==> config.mk <==
export PLATFORM = asap7
export DESIGN_NAME = bitwise_logic_accum
export DESIGN_NICKNAME = d
export VERILOG_FILES = /design/src/rtl/bitwise_logic_accum.sv
export SDC_FILE = /design/constraint.sdc
export NUM_CORES = 1
export LEC_CHECK = 0
export ABC_CLOCK_PERIOD_IN_PS = 300
export BUFFER_PORTS_ARGS = -buffer_cell BUFx4_ASAP7_75t_R
export CAP_MARGIN = 20
export CELL_PAD_IN_SITES_DETAIL_PLACEMENT = 0
export CELL_PAD_IN_SITES_GLOBAL_PLACEMENT = 2
export CORE_MARGIN = 2
export CORE_UTILIZATION = 34
export CORNER = TC
export CTS_BUF_LIST = BUFx2_ASAP7_75t_R BUFx4_ASAP7_75t_R BUFx8_ASAP7_75t_R
export DETAILED_ROUTE_END_ITERATION = 16
export GPL_TIMING_DRIVEN = 0
export PLACE_DENSITY_LB_ADDON = 0.1
export REMOVE_ABC_BUFFERS = 1
export SLEW_MARGIN = 40
export SYNTH_ARGS = -nofsm -noshare
export SYNTH_HDL_FRONTEND = slang
export SYNTH_SLANG_ARGS = --single-unit
export TNS_END_PERCENT = 10
==> constraint.sdc <==
# times in ps, capacitances in fF
create_clock -name clk -period 300 [get_ports clk]
set_clock_uncertainty 15 [all_clocks]
set_input_delay 15 -clock clk [delete_from_list [all_inputs] [get_ports clk]]
set_output_delay 15 -clock clk [all_outputs]
set_load 2 [all_outputs]
==> src/rtl/bitwise_logic_accum.sv <==
// Registered bitwise logic unit (AND/OR/XOR/XNOR) with a framed running-XOR
// checksum, saturating word counter and one-cycle done/error pulses.
module bitwise_logic_accum #(
    parameter int WIDTH   = 4,
    parameter int COUNT_W = 8
) (
    input  logic               clk,
    input  logic               rst,
    input  logic               in_valid,
    input  logic               in_first,
    input  logic               in_last,
    input  logic [1:0]         op,
    input  logic [WIDTH-1:0]   a,
    input  logic [WIDTH-1:0]   b,
    output logic [WIDTH-1:0]   x,
    output logic               out_valid,
    output logic               parity,
    output logic [WIDTH-1:0]   acc,
    output logic [COUNT_W-1:0] word_cnt,
    output logic               acc_done,
    output logic               frame_err
);

    typedef enum logic {
        IDLE = 1'b0,
        ACC  = 1'b1
    } state_t;

    localparam logic [COUNT_W-1:0] CNT_ONE = COUNT_W'(1);
    localparam logic [COUNT_W-1:0] CNT_MAX = '1;

    state_t             state_reg, state_next;
    logic [WIDTH-1:0]   r;
    logic [WIDTH-1:0]   x_reg, x_next;
    logic               parity_reg, parity_next;
    logic               out_valid_reg, out_valid_next;
    logic [WIDTH-1:0]   acc_reg, acc_next;
    logic [COUNT_W-1:0] word_cnt_reg, word_cnt_next;
    logic [COUNT_W-1:0] word_cnt_inc;
    logic               acc_done_reg, acc_done_next;
    logic               frame_err_reg, frame_err_next;

    // op[1] selects the XOR family; op[0] then inverts it to give XNOR.
    genvar gi;
    generate
        for (gi = 0; gi < WIDTH; gi++) begin : g_bit
            assign r[gi] = op[1] ? (a[gi] ^ b[gi] ^ op[0])
                                 : (op[0] ? (a[gi] | b[gi]) : (a[gi] & b[gi]));
        end
    endgenerate

    assign word_cnt_inc = (word_cnt_reg == CNT_MAX) ? word_cnt_reg
                                                    : word_cnt_reg + CNT_ONE;

    always_comb begin
        state_next     = state_reg;
        x_next         = x_reg;
        parity_next    = parity_reg;
        out_valid_next = in_valid;
        acc_next       = acc_reg;
        word_cnt_next  = word_cnt_reg;
        acc_done_next  = 1'b0;
        frame_err_next = 1'b0;

        if (in_valid) begin
            x_next      = r;
            parity_next = ^r;
            unique case (state_reg)
                IDLE: begin
                    if (in_first) begin
                        acc_next      = r;
                        word_cnt_next = CNT_ONE;
                        if (in_last) begin
                            acc_done_next = 1'b1;
                        end else begin
                            state_next = ACC;
                        end
                    end else if (in_last) begin
                        frame_err_next = 1'b1;
                    end
                end
                ACC: begin
                    if (in_first) begin
                        // A new first word mid-frame restarts the checksum.
                        frame_err_next = 1'b1;
                        acc_next       = r;
                        word_cnt_next  = CNT_ONE;
                    end else begin
                        acc_next      = acc_reg ^ r;
                        word_cnt_next = word_cnt_inc;
                    end
                    if (in_last) begin
                        acc_done_next = 1'b1;
                        state_next    = IDLE;
                    end
                end
                default: state_next = IDLE;
            endcase
        end
    end

    always_ff @(posedge clk) begin
        if (rst) begin
            state_reg     <= IDLE;
            x_reg         <= '0;
            parity_reg    <= 1'b0;
            out_valid_reg <= 1'b0;
            acc_reg       <= '0;
            word_cnt_reg  <= '0;
            acc_done_reg  <= 1'b0;
            frame_err_reg <= 1'b0;
        end else begin
            state_reg     <= state_next;
            x_reg         <= x_next;
            parity_reg    <= parity_next;
            out_valid_reg <= out_valid_next;
            acc_reg       <= acc_next;
            word_cnt_reg  <= word_cnt_next;
            acc_done_reg  <= acc_done_next;
            frame_err_reg <= frame_err_next;
        end
    end

    assign x         = x_reg;
    assign parity    = parity_reg;
    assign out_valid = out_valid_reg;
    assign acc       = acc_reg;
    assign word_cnt  = word_cnt_reg;
    assign acc_done  = acc_done_reg;
    assign frame_err = frame_err_reg;

endmodule

# Word level (Yosys, flattened, before mapping)
# Index checks and enable logic that the tools add are counted.
# totals
out_inout_bits	20
reg_bits	21
wordCells	59
inputBits	15
# classes
mux	24
n_addsub	1
eq_ne	3
reduce_logical	4
bitwise	19
# op_table
op	count
8-bit two-way mux	3
8-bit one-hot mux with 2 select lines	1
1-bit two-way mux	14
8-bit by 1-bit adder with 8-bit output (second input constant)	1
8-bit == test (second input constant)	1
4-bit two-way mux	2
4-bit one-hot mux with 2 select lines	1
1-bit XOR	8
1-bit one-hot mux with 2 select lines	3
1-bit bitwise AND	4
1-bit OR	4
4-bit XOR reduction	1
4-bit XOR	1
3-bit inequality test (second input constant)	1
3-bit AND reduction	1
2-bit inequality test (second input constant)	1
1-bit NOT	2
2-bit AND reduction	1
2-bit OR reduction	1

# Longest topological paths before layout
# Gate-level depths: netlist of run 1.
# logic_depth
depth_word	6
depth_mapped	7
ltp_nobuf	6

# Worst setup path after synthesis of run 1
# No wires, ideal clock.
# synth_path
path_type	reg2reg
startpoint	register state_reg
endpoint	register word_cnt_reg[4] (netlist: word_cnt[4])
path_buffers	0
required_ps	268.1
t_arrival_ps	212.2
stages_incl_launch_ff	7
setup_slack_ps	55.9
setup_ps	16.9
synth_period_minus_slack_ps	244.1
cell_sequence	DFFHQNx1 OR4x1 NOR2x1 OR3x1 NOR2x1 XNOR2x2 AND2x2
# synth_between
elab_chain_cells	3
word_cells_on_any_way	5
classes_between	eq/ne: 2; mux: 1; bitwise: 1; reduce/logical: 1
# synth_lines
element	line_no	source
start, declared	32	state_t state_reg, state_next;
start signal, assigned	113	state_reg <= state_next;
1-bit NOT	-	
2-bit inequality test (no source line)	-	
3-bit AND reduction (no source line)	-	
end signal, assigned	118	word_cnt_reg <= word_cnt_next;
end, declared	38	logic [COUNT_W-1:0] word_cnt_reg, word_cnt_next;
# Parallel ways exist; a longest one is shown, timed or not.
# A chain may end at the register's enable or synchronous reset.

# Worst setup path after layout of run 1
# layout_path
startpoint	register state_reg
endpoint	register word_cnt_reg[5] (netlist: word_cnt[5])
# The elaborated chain is that of the path after synthesis.

==> impl_summary.log, run 1 <==
[metrics] Num Clock Sinks: 21
[metrics] RePlAce Congestion: around 0.50
[metrics] maximum vdd drop: 1.75 mV
[metrics] post-synthesis share of cell area spent on xor and xnor gates: roughly 10%
[metrics] non-filler cells in the finished layout: 239
[metrics] endpoints failing hold: 0
[metrics] worst-case clock buffer depth: 2
[metrics] cell types with the highest counts after synthesis: 29 x INVx1_ASAP7_75t_R, 21 x DFFHQNx1_ASAP7_75t_R, 16 x OA211x2_ASAP7_75t_R, 11 x AND2x2_ASAP7_75t_R, 8 x OR3x1_ASAP7_75t_R
[metrics] level count of the clock H-tree: 1
[metrics] sequential element share of the synthesized area: 34.7%
[metrics] core region area: 50.0 µm²
[metrics] max reg flops: 8
[metrics] peak fanout along the critical path: 8
[metrics] compound-cell area share of the yosys netlist: about a quarter
[metrics] clock insertion delay at the later pin of the skew report: 49 ps
[metrics] status: complete, no violations
[metrics] power density over the cells: 7770 mW/mm²
[metrics] Congestion Overflow GR: 0
[metrics] die boundary height: 11.2 µm
[metrics] total of warnings raised by yosys: 1
[metrics] die area: 126 µm²
[metrics] biggest cell delay along the critical path: 76 ps
[metrics] HPWL after detailed placement: 300 µm
[metrics] number of search-and-repair iterations in the first detailed-routing pass: 2
[metrics] main combinational cell family by area after synthesis: compound AO/OA/AOI/OAI gates
[metrics] max-capacitance violation count: 0
[metrics] initial DRC count: 19
[metrics] data arrival time of the critical path: 286 ps
[metrics] number of standard cells after synthesis: 144
[metrics] data required time of the worst path: 322 ps
[metrics] crit path capture type: flip-flop
[metrics] fraction of the mapped netlist area in adder cells: less than 1%
[metrics] Post-Route Hold Slack: 5.05 ps
[metrics] Yosys top cell area share: 34.7%
[metrics] combinational cell fraction of total power: 29.3%
[metrics] cell with the most instances after synthesis: INVx1_ASAP7_75t_R
[metrics] cell repeated most along the worst path: AO21x1_ASAP7_75t_R
[metrics] top post-synthesis cells by area: DFFHQNx1_ASAP7_75t_R 35%, OA211x2_ASAP7_75t_R 11%, INVx1_ASAP7_75t_R 7.2%
[metrics] most used flip-flop cell after synthesis: DFFHQNx1_ASAP7_75t_R
[metrics] RSZ-0062 raised after global routing: no
[metrics] startpoint types: flip-flop
[metrics] clock root buffer master: BUFx2_ASAP7_75t_R
[metrics] crit-path cells: AO21x1 > OR3x1 > NOR2x1 > AO21x1 > AND3x1
[metrics] number of global-route vias before repair: 1329
[metrics] area growth from synthesis to final layout: 31.4%
[metrics] overall power consumption: 180 µW
[metrics] setup tns final: 0 ps
[metrics] count of vias placed by the detailed router: 1317
[metrics] Slew @ Worst Pin: 75.2 ps
[metrics] proportion of power drawn by the clock network: 21.1%
[metrics] number of standard-cell rows in the floorplan: 26
[metrics] share of cells above drive strength 1: 49.2%
[metrics] number of ports placed on the die boundary: 35
[metrics] Crit Path Class: flip-flop to flip-flop
[metrics] post-synthesis simple-gate area fraction: 21.5%
[metrics] ANT cells: 0
[metrics] max-slew violations: 0
[metrics] wire length of the first global-routing pass: around 610 µm
[metrics] net total in the final layout: ~200
[metrics] post-route clock period utilization: 88.0%
[metrics] HP Class: primary input to flip-flop
[metrics] mean cell area of the mapped netlist: 0.123 µm²
[metrics] Die W: 11.2 µm
[metrics] maximum number of pins on one net before global-route repair: 15
[metrics] Num CTS Buffers: 3
[metrics] final worst path period need: 264 ps
[metrics] final cell area excluding filler cells: 23.2 µm²
[metrics] cell taking the most area after synthesis: DFFHQNx1_ASAP7_75t_R
[metrics] switching power as a share of total power: between 20% and 30%
[metrics] flip-flop and latch count after synthesis: 21
[metrics] Syn Std Cell Area: 17.7 µm²
[metrics] Leak: 0.0210 µW
[metrics] number of setup violations in the final report: 0
[metrics] instance area after placement: approximately 22 µm²
[metrics] WL per Instance: 1.52 µm
[metrics] DR DRC count: 0
[metrics] count of input and output buffers: 34
[metrics] ANT nets after route: 0
[metrics] setup repair bufs after CTS: 0
[metrics] starting density of the core: 35.3%
[metrics] upper clock frequency limit: 3.79 GHz
[metrics] Max transition margin: approximately 76%
[metrics] internal power: 128 µW
[metrics] drt via density: 5.51
[metrics] count of distinct cell types in the synthesized netlist: 23
[metrics] TritonCTS clock tree: built
[metrics] Total Routing Usage GR: about 3.8%
[metrics] Sequential Power Share: between 40% and 50%
[metrics] critical path's slowest cell: DFFHQNx1_ASAP7_75t_R
[metrics] Switching Power: 52.8 µW
[metrics] dpl cells: around 230
[metrics] clock transition at the registers of the reported paths: 39 ps
[metrics] Async SR Flop Fraction: 0%
[metrics] Detailed Route WL: 364 µm
## path summary, 6_finish.rpt
check / depth (start not counted) / endpoint / slack (ps) / from
max: 5 / word_cnt[5] / 36 / state_reg
min: 3 / out_valid / 5 / in_valid
max reg2reg: 5 / word_cnt[5] / 36 / state_reg
min reg2reg: 2 / word_cnt[7] / 56 / word_cnt[7]
## what timing repair did
action / 4_1_cts / 5_1_grt
hold buffers: 7 / 0
gates resized for setup: 0 / 0
endpoints found under the hold margin: 13 / 0
## layer usage
| layer | global-route usage [%] | wire [µm] | share of wire, % |
|---|---|---|---|
| M7 | 0 | 0 | 0 |
| M3 | 7.59 | 168 | 46 |
| M2 | 7.28 | 142 | 39 |
| M5 | 1.65 | 22 | 6.0 |
| M6 | 0 | 0 | 0 |
| M4 | 1.96 | 31 | 8.5 |
## power by group through the flow
stage          sequential (µW)  combinational (µW)  clock (µW)
2_1_floorplan             93.0                33.1           0
4_1_cts                   89.5                53.5        38.2
6_report                  89.5                52.9        38.1
3_5_place_dp              93.3                51.8           0
5_1_grt                   89.7                55.8        41.5
3_3_place_gp              93.2                51.4           0
## cell families after synthesis
logic type,after synthesis
buffers and inverters,31
adder cells (fa/ha/maj),1
XOR/XNOR,11
flip-flops,21
AND/OR/NAND/NOR,43
AO/OA/AOI/OAI,37
## worst max-delay path, delay by kind of cell, from the launching register on
| family | cells | cell delay, ps |
|---|---|---|
| flops | 1 | 76 |
| compound gates | 2 | 71 |
| simple gates | 3 | 88 |
## stage by stage
step           util [%]  setup slack [ps]
2_1_floorplan         -              55.9
3_3_place_gp       44.8              42.2
3_5_place_dp       44.8              40.2
4_1_cts            46.4              35.7
5_1_grt            46.4              25.2
6_report           46.4              36.0
## cell type report
cell class              count  area, µm²
inverters                  29       1.27
well taps                  52       1.52
clock inverters             1     0.0583
clock buffers               3      0.219
repair buffers             41       3.98
fillers                   282       26.8
flip-flops and latches     21       6.12
multi-input cells          92       10.1
## placed cells by master, fill, tap and decap left out
master and instances:
XNOR2x1_ASAP7_75t_R 1, BUFx4_ASAP7_75t_R 34, OR4x1_ASAP7_75t_R 2, XOR2x1_ASAP7_75t_R 1, INVx1_ASAP7_75t_R 29, INVx2_ASAP7_75t_R 1, NAND2x1_ASAP7_75t_R 7, OA211x2_ASAP7_75t_R 16
NOR2x1_ASAP7_75t_R 7, AOI211x1_ASAP7_75t_R 3, BUFx2_ASAP7_75t_R 10, AND3x1_ASAP7_75t_R 4, AND2x2_ASAP7_75t_R 11, MAJx2_ASAP7_75t_R 1, DFFHQNx1_ASAP7_75t_R 21, OAI21x1_ASAP7_75t_R 4
OAI22x1_ASAP7_75t_R 1, OR3x1_ASAP7_75t_R 8, OR2x2_ASAP7_75t_R 4, XNOR2x2_ASAP7_75t_R 5, AO221x1_ASAP7_75t_R 2, AO21x1_ASAP7_75t_R 5, OA21x2_ASAP7_75t_R 6, XOR2x2_ASAP7_75t_R 4
Power figures use the tool's default switching activity.
==> inputs of run 2 (changes only) <==
GPL_TIMING_DRIVEN = not set   (was 0)
==> run 2 against run 1 <==
  * Count of clock-buffer cells in the layout is 1 higher
  * Cell area barely moved
  * Maximum frequency is 2.7% higher
  * Die area unchanged
  * Final cell count unchanged
  * Worst hold slack better by 0.88 ps
  * Clock power grew 3%
  * Flip-flop and latch count stayed put
  * Critical path depth unchanged
  * Largest power group unchanged
==> impl_summary.log, run 2 (synthesis gave the netlist of run 1 again) <==
[metrics] status: complete, no violations
[metrics] number of standard-cell rows in the floorplan: 26
[metrics] WL per Instance: 1.53 µm
[metrics] RePlAce Congestion: 0.494
[metrics] endpoints failing hold: 0
[metrics] Num Clock Sinks: 21
[metrics] net total in the final layout: 203
[metrics] post-route clock period utilization: 85.7%
[metrics] hold path depth: 4
[metrics] die area: 126 µm²
[metrics] biggest cell delay along the critical path: 74 ps
[metrics] Slew @ Worst Pin: 73.2 ps
[metrics] Crit Path Class: flip-flop to flip-flop
[metrics] share of cells above drive strength 1: approximately half
[metrics] wire length of the first global-routing pass: 618 µm
[metrics] crit path capture type: flip-flop
[metrics] critical path's slowest cell: DFFHQNx1_ASAP7_75t_R
[metrics] startpoint types: flip-flop
[metrics] maximum number of pins on one net before global-route repair: 15
[metrics] TritonCTS clock tree: built
[metrics] clock transition at the registers of the reported paths: 36 ps
[metrics] count of input and output buffers: 34
[metrics] DR DRC count: 0
[metrics] initial DRC count: 18
[metrics] ANT nets after route: 0
[metrics] max reg flops: 8
[metrics] area growth from synthesis to final layout: 31.5%
[metrics] level count of the clock H-tree: 1
[metrics] clock insertion delay at the later pin of the skew report: 48 ps
[metrics] number of cells on the worst reg-to-reg path: 5
[metrics] HPWL after detailed placement: 299 µm
[metrics] setup repair bufs after CTS: 0
[metrics] clock root buffer master: BUFx2_ASAP7_75t_R
[metrics] number of search-and-repair iterations in the first detailed-routing pass: 3
[metrics] power density over the cells: 7820 mW/mm²
[metrics] number of stages on the worst setup path: 5
[metrics] buffers plus inverters on the worst setup path: 0
[metrics] Detailed Route WL: 366 µm
[metrics] drt via density: roughly 5.5
[metrics] worst-case clock buffer depth: 2
[metrics] Num CTS Buffers: 3
[metrics] count of fill cells added during filler insertion: 295
[metrics] Max transition margin: 77.1%
[metrics] category of cells accounting for the largest share of critical-path delay: simple AND/OR/NAND/NOR gates
[metrics] Resized cells post-CTS: 0
[metrics] cell repeated most along the worst path: AO21x1_ASAP7_75t_R
[metrics] starting density of the core: between 30% and 40%
[metrics] RSZ-0062 raised after global routing: no
[metrics] crit-path cells: AO21x1 > OR3x1 > NOR2x1 > AO21x1 > AND3x1
[metrics] HP Class: primary input to flip-flop
[metrics] leading cell types in the layout, fill and taps excluded: 34 x BUFx4_ASAP7_75t_R, 29 x INVx1_ASAP7_75t_R, 21 x DFFHQNx1_ASAP7_75t_R
[metrics] Congestion Overflow GR: 0
[metrics] Total Routing Usage GR: 3.78%
[metrics] Die W: 11.2 µm
[metrics] maximum vdd drop: between 1.5 and 2 mV
[metrics] count of vias placed by the detailed router: 1305
[metrics] number of setup violations in the final report: 0
[metrics] core region area: around 50 µm²
[metrics] upper clock frequency limit: 3.89 GHz
[metrics] max-capacitance violation count: 0
[metrics] peak fanout along the critical path: 8
[metrics] data arrival time of the critical path: 281 ps
[metrics] final worst path period need: around 260 ps
[metrics] ANT cells: 0
[metrics] setup tns final: 0 ps
[metrics] number of global-route vias before repair: 1310
[metrics] die boundary height: 11.2 µm
[metrics] data required time of the worst path: 324 ps
[metrics] max-slew violations: 0
[metrics] number of ports placed on the die boundary: 35
[metrics] Leak: 0.0211 µW
[metrics] leading cell type in the layout, fill and taps excluded: BUFx4_ASAP7_75t_R
[metrics] Post-Route Hold Slack: 5.93 ps
run 2: cell count changes in the layout (fill, tap and decap cells not counted):
cell | before | now
INVx2_ASAP7_75t_R | 1 | 0
BUFx2_ASAP7_75t_R | 10 | 11
run 2: final timing paths:
path                            startpoint          end  slack, ps
worst min register to register      acc[2]       acc[2]         57
worst max register to register   state_reg  word_cnt[5]         43
worst min-delay path                   rst       acc[3]          6
worst max-delay path             state_reg  word_cnt[5]         43
run 2: cell type report:
cell class / instances / area, µm² / area share, %
sequential: 21 / 6.12 / 26.3
timing repair buffer: 41 / 3.98 / 17.1
inverter: 29 / 1.27 / 5.46
tap: 52 / 1.52 / 6.52
clock buffer: 4 / 0.292 / 1.25
multi-input combinational: 92 / 10.1 / 43.3
run 2: stage by stage:
step / power, µW / instance area, µm² / utilization [%] / instances / setup WS [ps]
6_report: 182 / 23.2 / 46.4 / 239 / 42.9
5_1_grt: 189 / 23.2 / 46.4 / 239 / 31.2
4_1_cts: 184 / 23.2 / 46.4 / 239 / 40.0
3_5_place_dp: 145 / 22.4 / 44.8 / 228 / 38.9
3_3_place_gp: 145 / 22.4 / 44.8 / 228 / 40.9
2_1_floorplan: 126 / 17.5 / - / 142 / 55.9
run 2: worst register-to-register path, stage delays in order, from the launching register on:
cell and delay (ps):
DFFHQNx1_ASAP7_75t_R 74, AO21x1_ASAP7_75t_R 50, OR3x1_ASAP7_75t_R 46, NOR2x1_ASAP7_75t_R 18, AO21x1_ASAP7_75t_R 23, AND3x1_ASAP7_75t_R 24
run 2: power by group:
group          switching (µW)  leakage (µW)  internal, µW
Sequential               2.07       0.00469          87.5
Combinational            23.9        0.0161          28.9
Clock                    25.8      0.000273          13.7
run 2: routing by layer:
layer  track usage, %  wire (µm)  vias up
M1                  -          -      561
M2               7.55        146      663
M3               7.54        171       62
M4               1.96         30       19
M5               1.39         17        0
M6                  0          0        0
M7                  0          0        -
run 2: timing repair:
| action | in CTS | in global routing |
|---|---|---|
| hold endpoints to repair | 13 | 0 |
| setup endpoints to repair | 0 | 0 |
| hold buffers | 7 | 0 |
==> inputs of run 3 (changes only) <==
RECOVER_POWER = 100   (was not set)
==> run 3 against run 2 <==
  * Clock power hardly changed
  * Non-clock buffer count unchanged
  * Sequential share of layout area about the same
  * Cell area down 0.13%
  * First-iteration DRC count did not move
  * Global-route usage did not move
  * Count of clock-buffer cells in the layout is the same
  * Critical path type unchanged
==> impl_summary.log, run 3 (synthesis gave the netlist of run 1 again) <==
[metrics] status: complete, no violations
[metrics] share of cells above drive strength 1: 49.2%
[metrics] HPWL after detailed placement: 299 µm
[metrics] data arrival time of the critical path: 281 ps
[metrics] crit path launch: state_reg
[metrics] core region area: 50.0 µm²
[metrics] upper clock frequency limit: 3.89 GHz
[metrics] number of setup violations in the final report: 0
[metrics] TritonCTS clock tree: built
[metrics] Crit Path Class: flip-flop to flip-flop
[metrics] ANT nets after route: 0
[metrics] number of standard-cell rows in the floorplan: 26
[metrics] number of search-and-repair iterations in the first detailed-routing pass: 3
[metrics] ANT cells: 0
[metrics] leading cell type in the layout, fill and taps excluded: BUFx4_ASAP7_75t_R
[metrics] Resized cells post-CTS: 0
[metrics] crit path capture type: flip-flop
[metrics] starting density of the core: 35.3%
[metrics] Congestion Overflow GR: 0
[metrics] maximum number of pins on one net before global-route repair: 15
[metrics] net total in the final layout: 203
[metrics] combinational cell fraction of total power: 29.0%
[metrics] worst-case clock buffer depth: 2
[metrics] worst setup path endpoint: word_cnt[5]
[metrics] internal power: 130 µW
[metrics] leading cell types in the layout, fill and taps excluded: 33 x BUFx4_ASAP7_75t_R, 29 x INVx1_ASAP7_75t_R, 21 x DFFHQNx1_ASAP7_75t_R
[metrics] wire length of the first global-routing pass: 618 µm
[metrics] Max transition margin: 77.1%
[metrics] die boundary height: 11.2 µm
[metrics] post-route clock period utilization: 85.7%
[metrics] RSZ-0062 raised after global routing: no
[metrics] max-slew violations: 0
[metrics] startpoint types: flip-flop
[metrics] die area: 126 µm²
[metrics] clock insertion delay at the later pin of the skew report: 48 ps
[metrics] Switching Power: 51.7 µW
[metrics] count of vias placed by the detailed router: ~1300
[metrics] max reg flops: 8
[metrics] peak fanout along the critical path: 8
[metrics] drt via density: 5.46
[metrics] worst r2r src: state_reg
[metrics] Slew @ Worst Pin: 73.2 ps
[metrics] clock transition at the registers of the reported paths: 36 ps
[metrics] clock root buffer master: BUFx2_ASAP7_75t_R
[metrics] WL per Instance: between 1.5 and 2 µm
[metrics] Detailed Route WL: 366 µm
[metrics] initial DRC count: 18
[metrics] final cell area excluding filler cells: 23.2 µm²
[metrics] DR DRC count: 0
[metrics] instance area after placement: approximately 22 µm²
[metrics] Die W: 11.2 µm
[metrics] maximum vdd drop: 1.71 mV
[metrics] worst flop-to-flop path endpoint: word_cnt[5]
[metrics] endpoints failing hold: 0
[metrics] Total Routing Usage GR: under 10%
[metrics] Num CTS Buffers: 3
[metrics] number of global-route vias before repair: 1310
[metrics] Post-Route Hold Slack: 5.93 ps
[metrics] area growth from synthesis to final layout: 31.4%
[metrics] number of ports placed on the die boundary: 35
[metrics] count of input and output buffers: 34
[metrics] non-filler cells in the finished layout: 239
[metrics] Leak: 0.0210 µW
[metrics] count of fill cells added during filler insertion: 295
[metrics] setup tns final: 0 ps
[metrics] internal reg-to-reg setup slack: 43 ps
[metrics] final worst path period need: 257 ps
[metrics] data required time of the worst path: 324 ps
[metrics] power density over the cells: 7830 mW/mm²
[metrics] dpl cells: 228
[metrics] switching power as a share of total power: 28.5%
[metrics] dpl ws: approximately 39 ps
[metrics] Num Clock Sinks: 21
[metrics] level count of the clock H-tree: 1
[metrics] Sequential Power Share: 49.3%
[metrics] hold path depth: 4
[metrics] max-capacitance violation count: 0
[metrics] minimum setup slack in the final design: ~43 ps
[metrics] proportion of power drawn by the clock network: 21.7%
[metrics] HP Class: primary input to flip-flop
[metrics] number of cells on the worst reg-to-reg path: 5
[metrics] RePlAce Congestion: a little under 0.5
==> run 3: changes by cell type in the layout (fill, tap and decap cells not counted) <==
cell,delta
BUFx2_ASAP7_75t_R,+1
BUFx4_ASAP7_75t_R,-1
==> run 3: final cells by class <==
| type | instances | area, µm² | share of cell area, % |
|---|---|---|---|
| clock buffers | 4 | 0.292 | 1.26 |
| multi-input cells | 92 | 10.1 | 43.3 |
| well taps | 52 | 1.52 | 6.53 |
| repair buffers | 41 | 3.95 | 17.0 |
| flip-flops and latches | 21 | 6.12 | 26.4 |
| inverters | 29 | 1.27 | 5.46 |
==> run 3: power groups by stage <==
stage / combinational, µW / clock (µW) / sequential (µW)
2_1_floorplan: 33.1 / 0 / 93.0
3_3_place_gp: 51.5 / 0 / 93.2
3_5_place_dp: 51.9 / 0 / 93.3
4_1_cts: 53.6 / 40.7 / 89.6
5_1_grt: 55.8 / 43.1 / 89.8
6_report: 52.7 / 39.4 / 89.6
==> run 3: metal layers <==
metal  track usage (%)  vias up  wire [µm]
M3                7.54       62        171
M6                   0        0          0
M1                   -      561          -
M2                7.55      663        146
M5                1.39        0         17
M4                1.96       19         30
M7                   0        -          0
==> run 3: critical path, stage by stage, from the launching register on <==
cell and delay [ps]:
DFFHQNx1_ASAP7_75t_R 74, AO21x1_ASAP7_75t_R 50, OR3x1_ASAP7_75t_R 45, NOR2x1_ASAP7_75t_R 18, AO21x1_ASAP7_75t_R 22, AND3x1_ASAP7_75t_R 24
==> run 3: how the worst min path moves through the flow <==
stage | from | to
2_1_floorplan | rst | acc[0]
3_3_place_gp | rst | acc[1]
3_5_place_dp | rst | acc[3]
4_1_cts | rst | acc[3]
5_1_grt | in_first | acc_done
6_report | rst | acc[3]
==> run 3: repair_timing <==
item                      CTS  global route
hold buffers                7             0
setup buffers               0             0
hold endpoints to repair   13             0
==> run 3: through the flow <==
stage / total power (µW) / util (%)
detailed placement: 145 / 44.8
CTS: 184 / 46.4
finish: 182 / 46.4
floorplan: 126 / -
global route: 189 / 46.4
global placement: 145 / 44.8
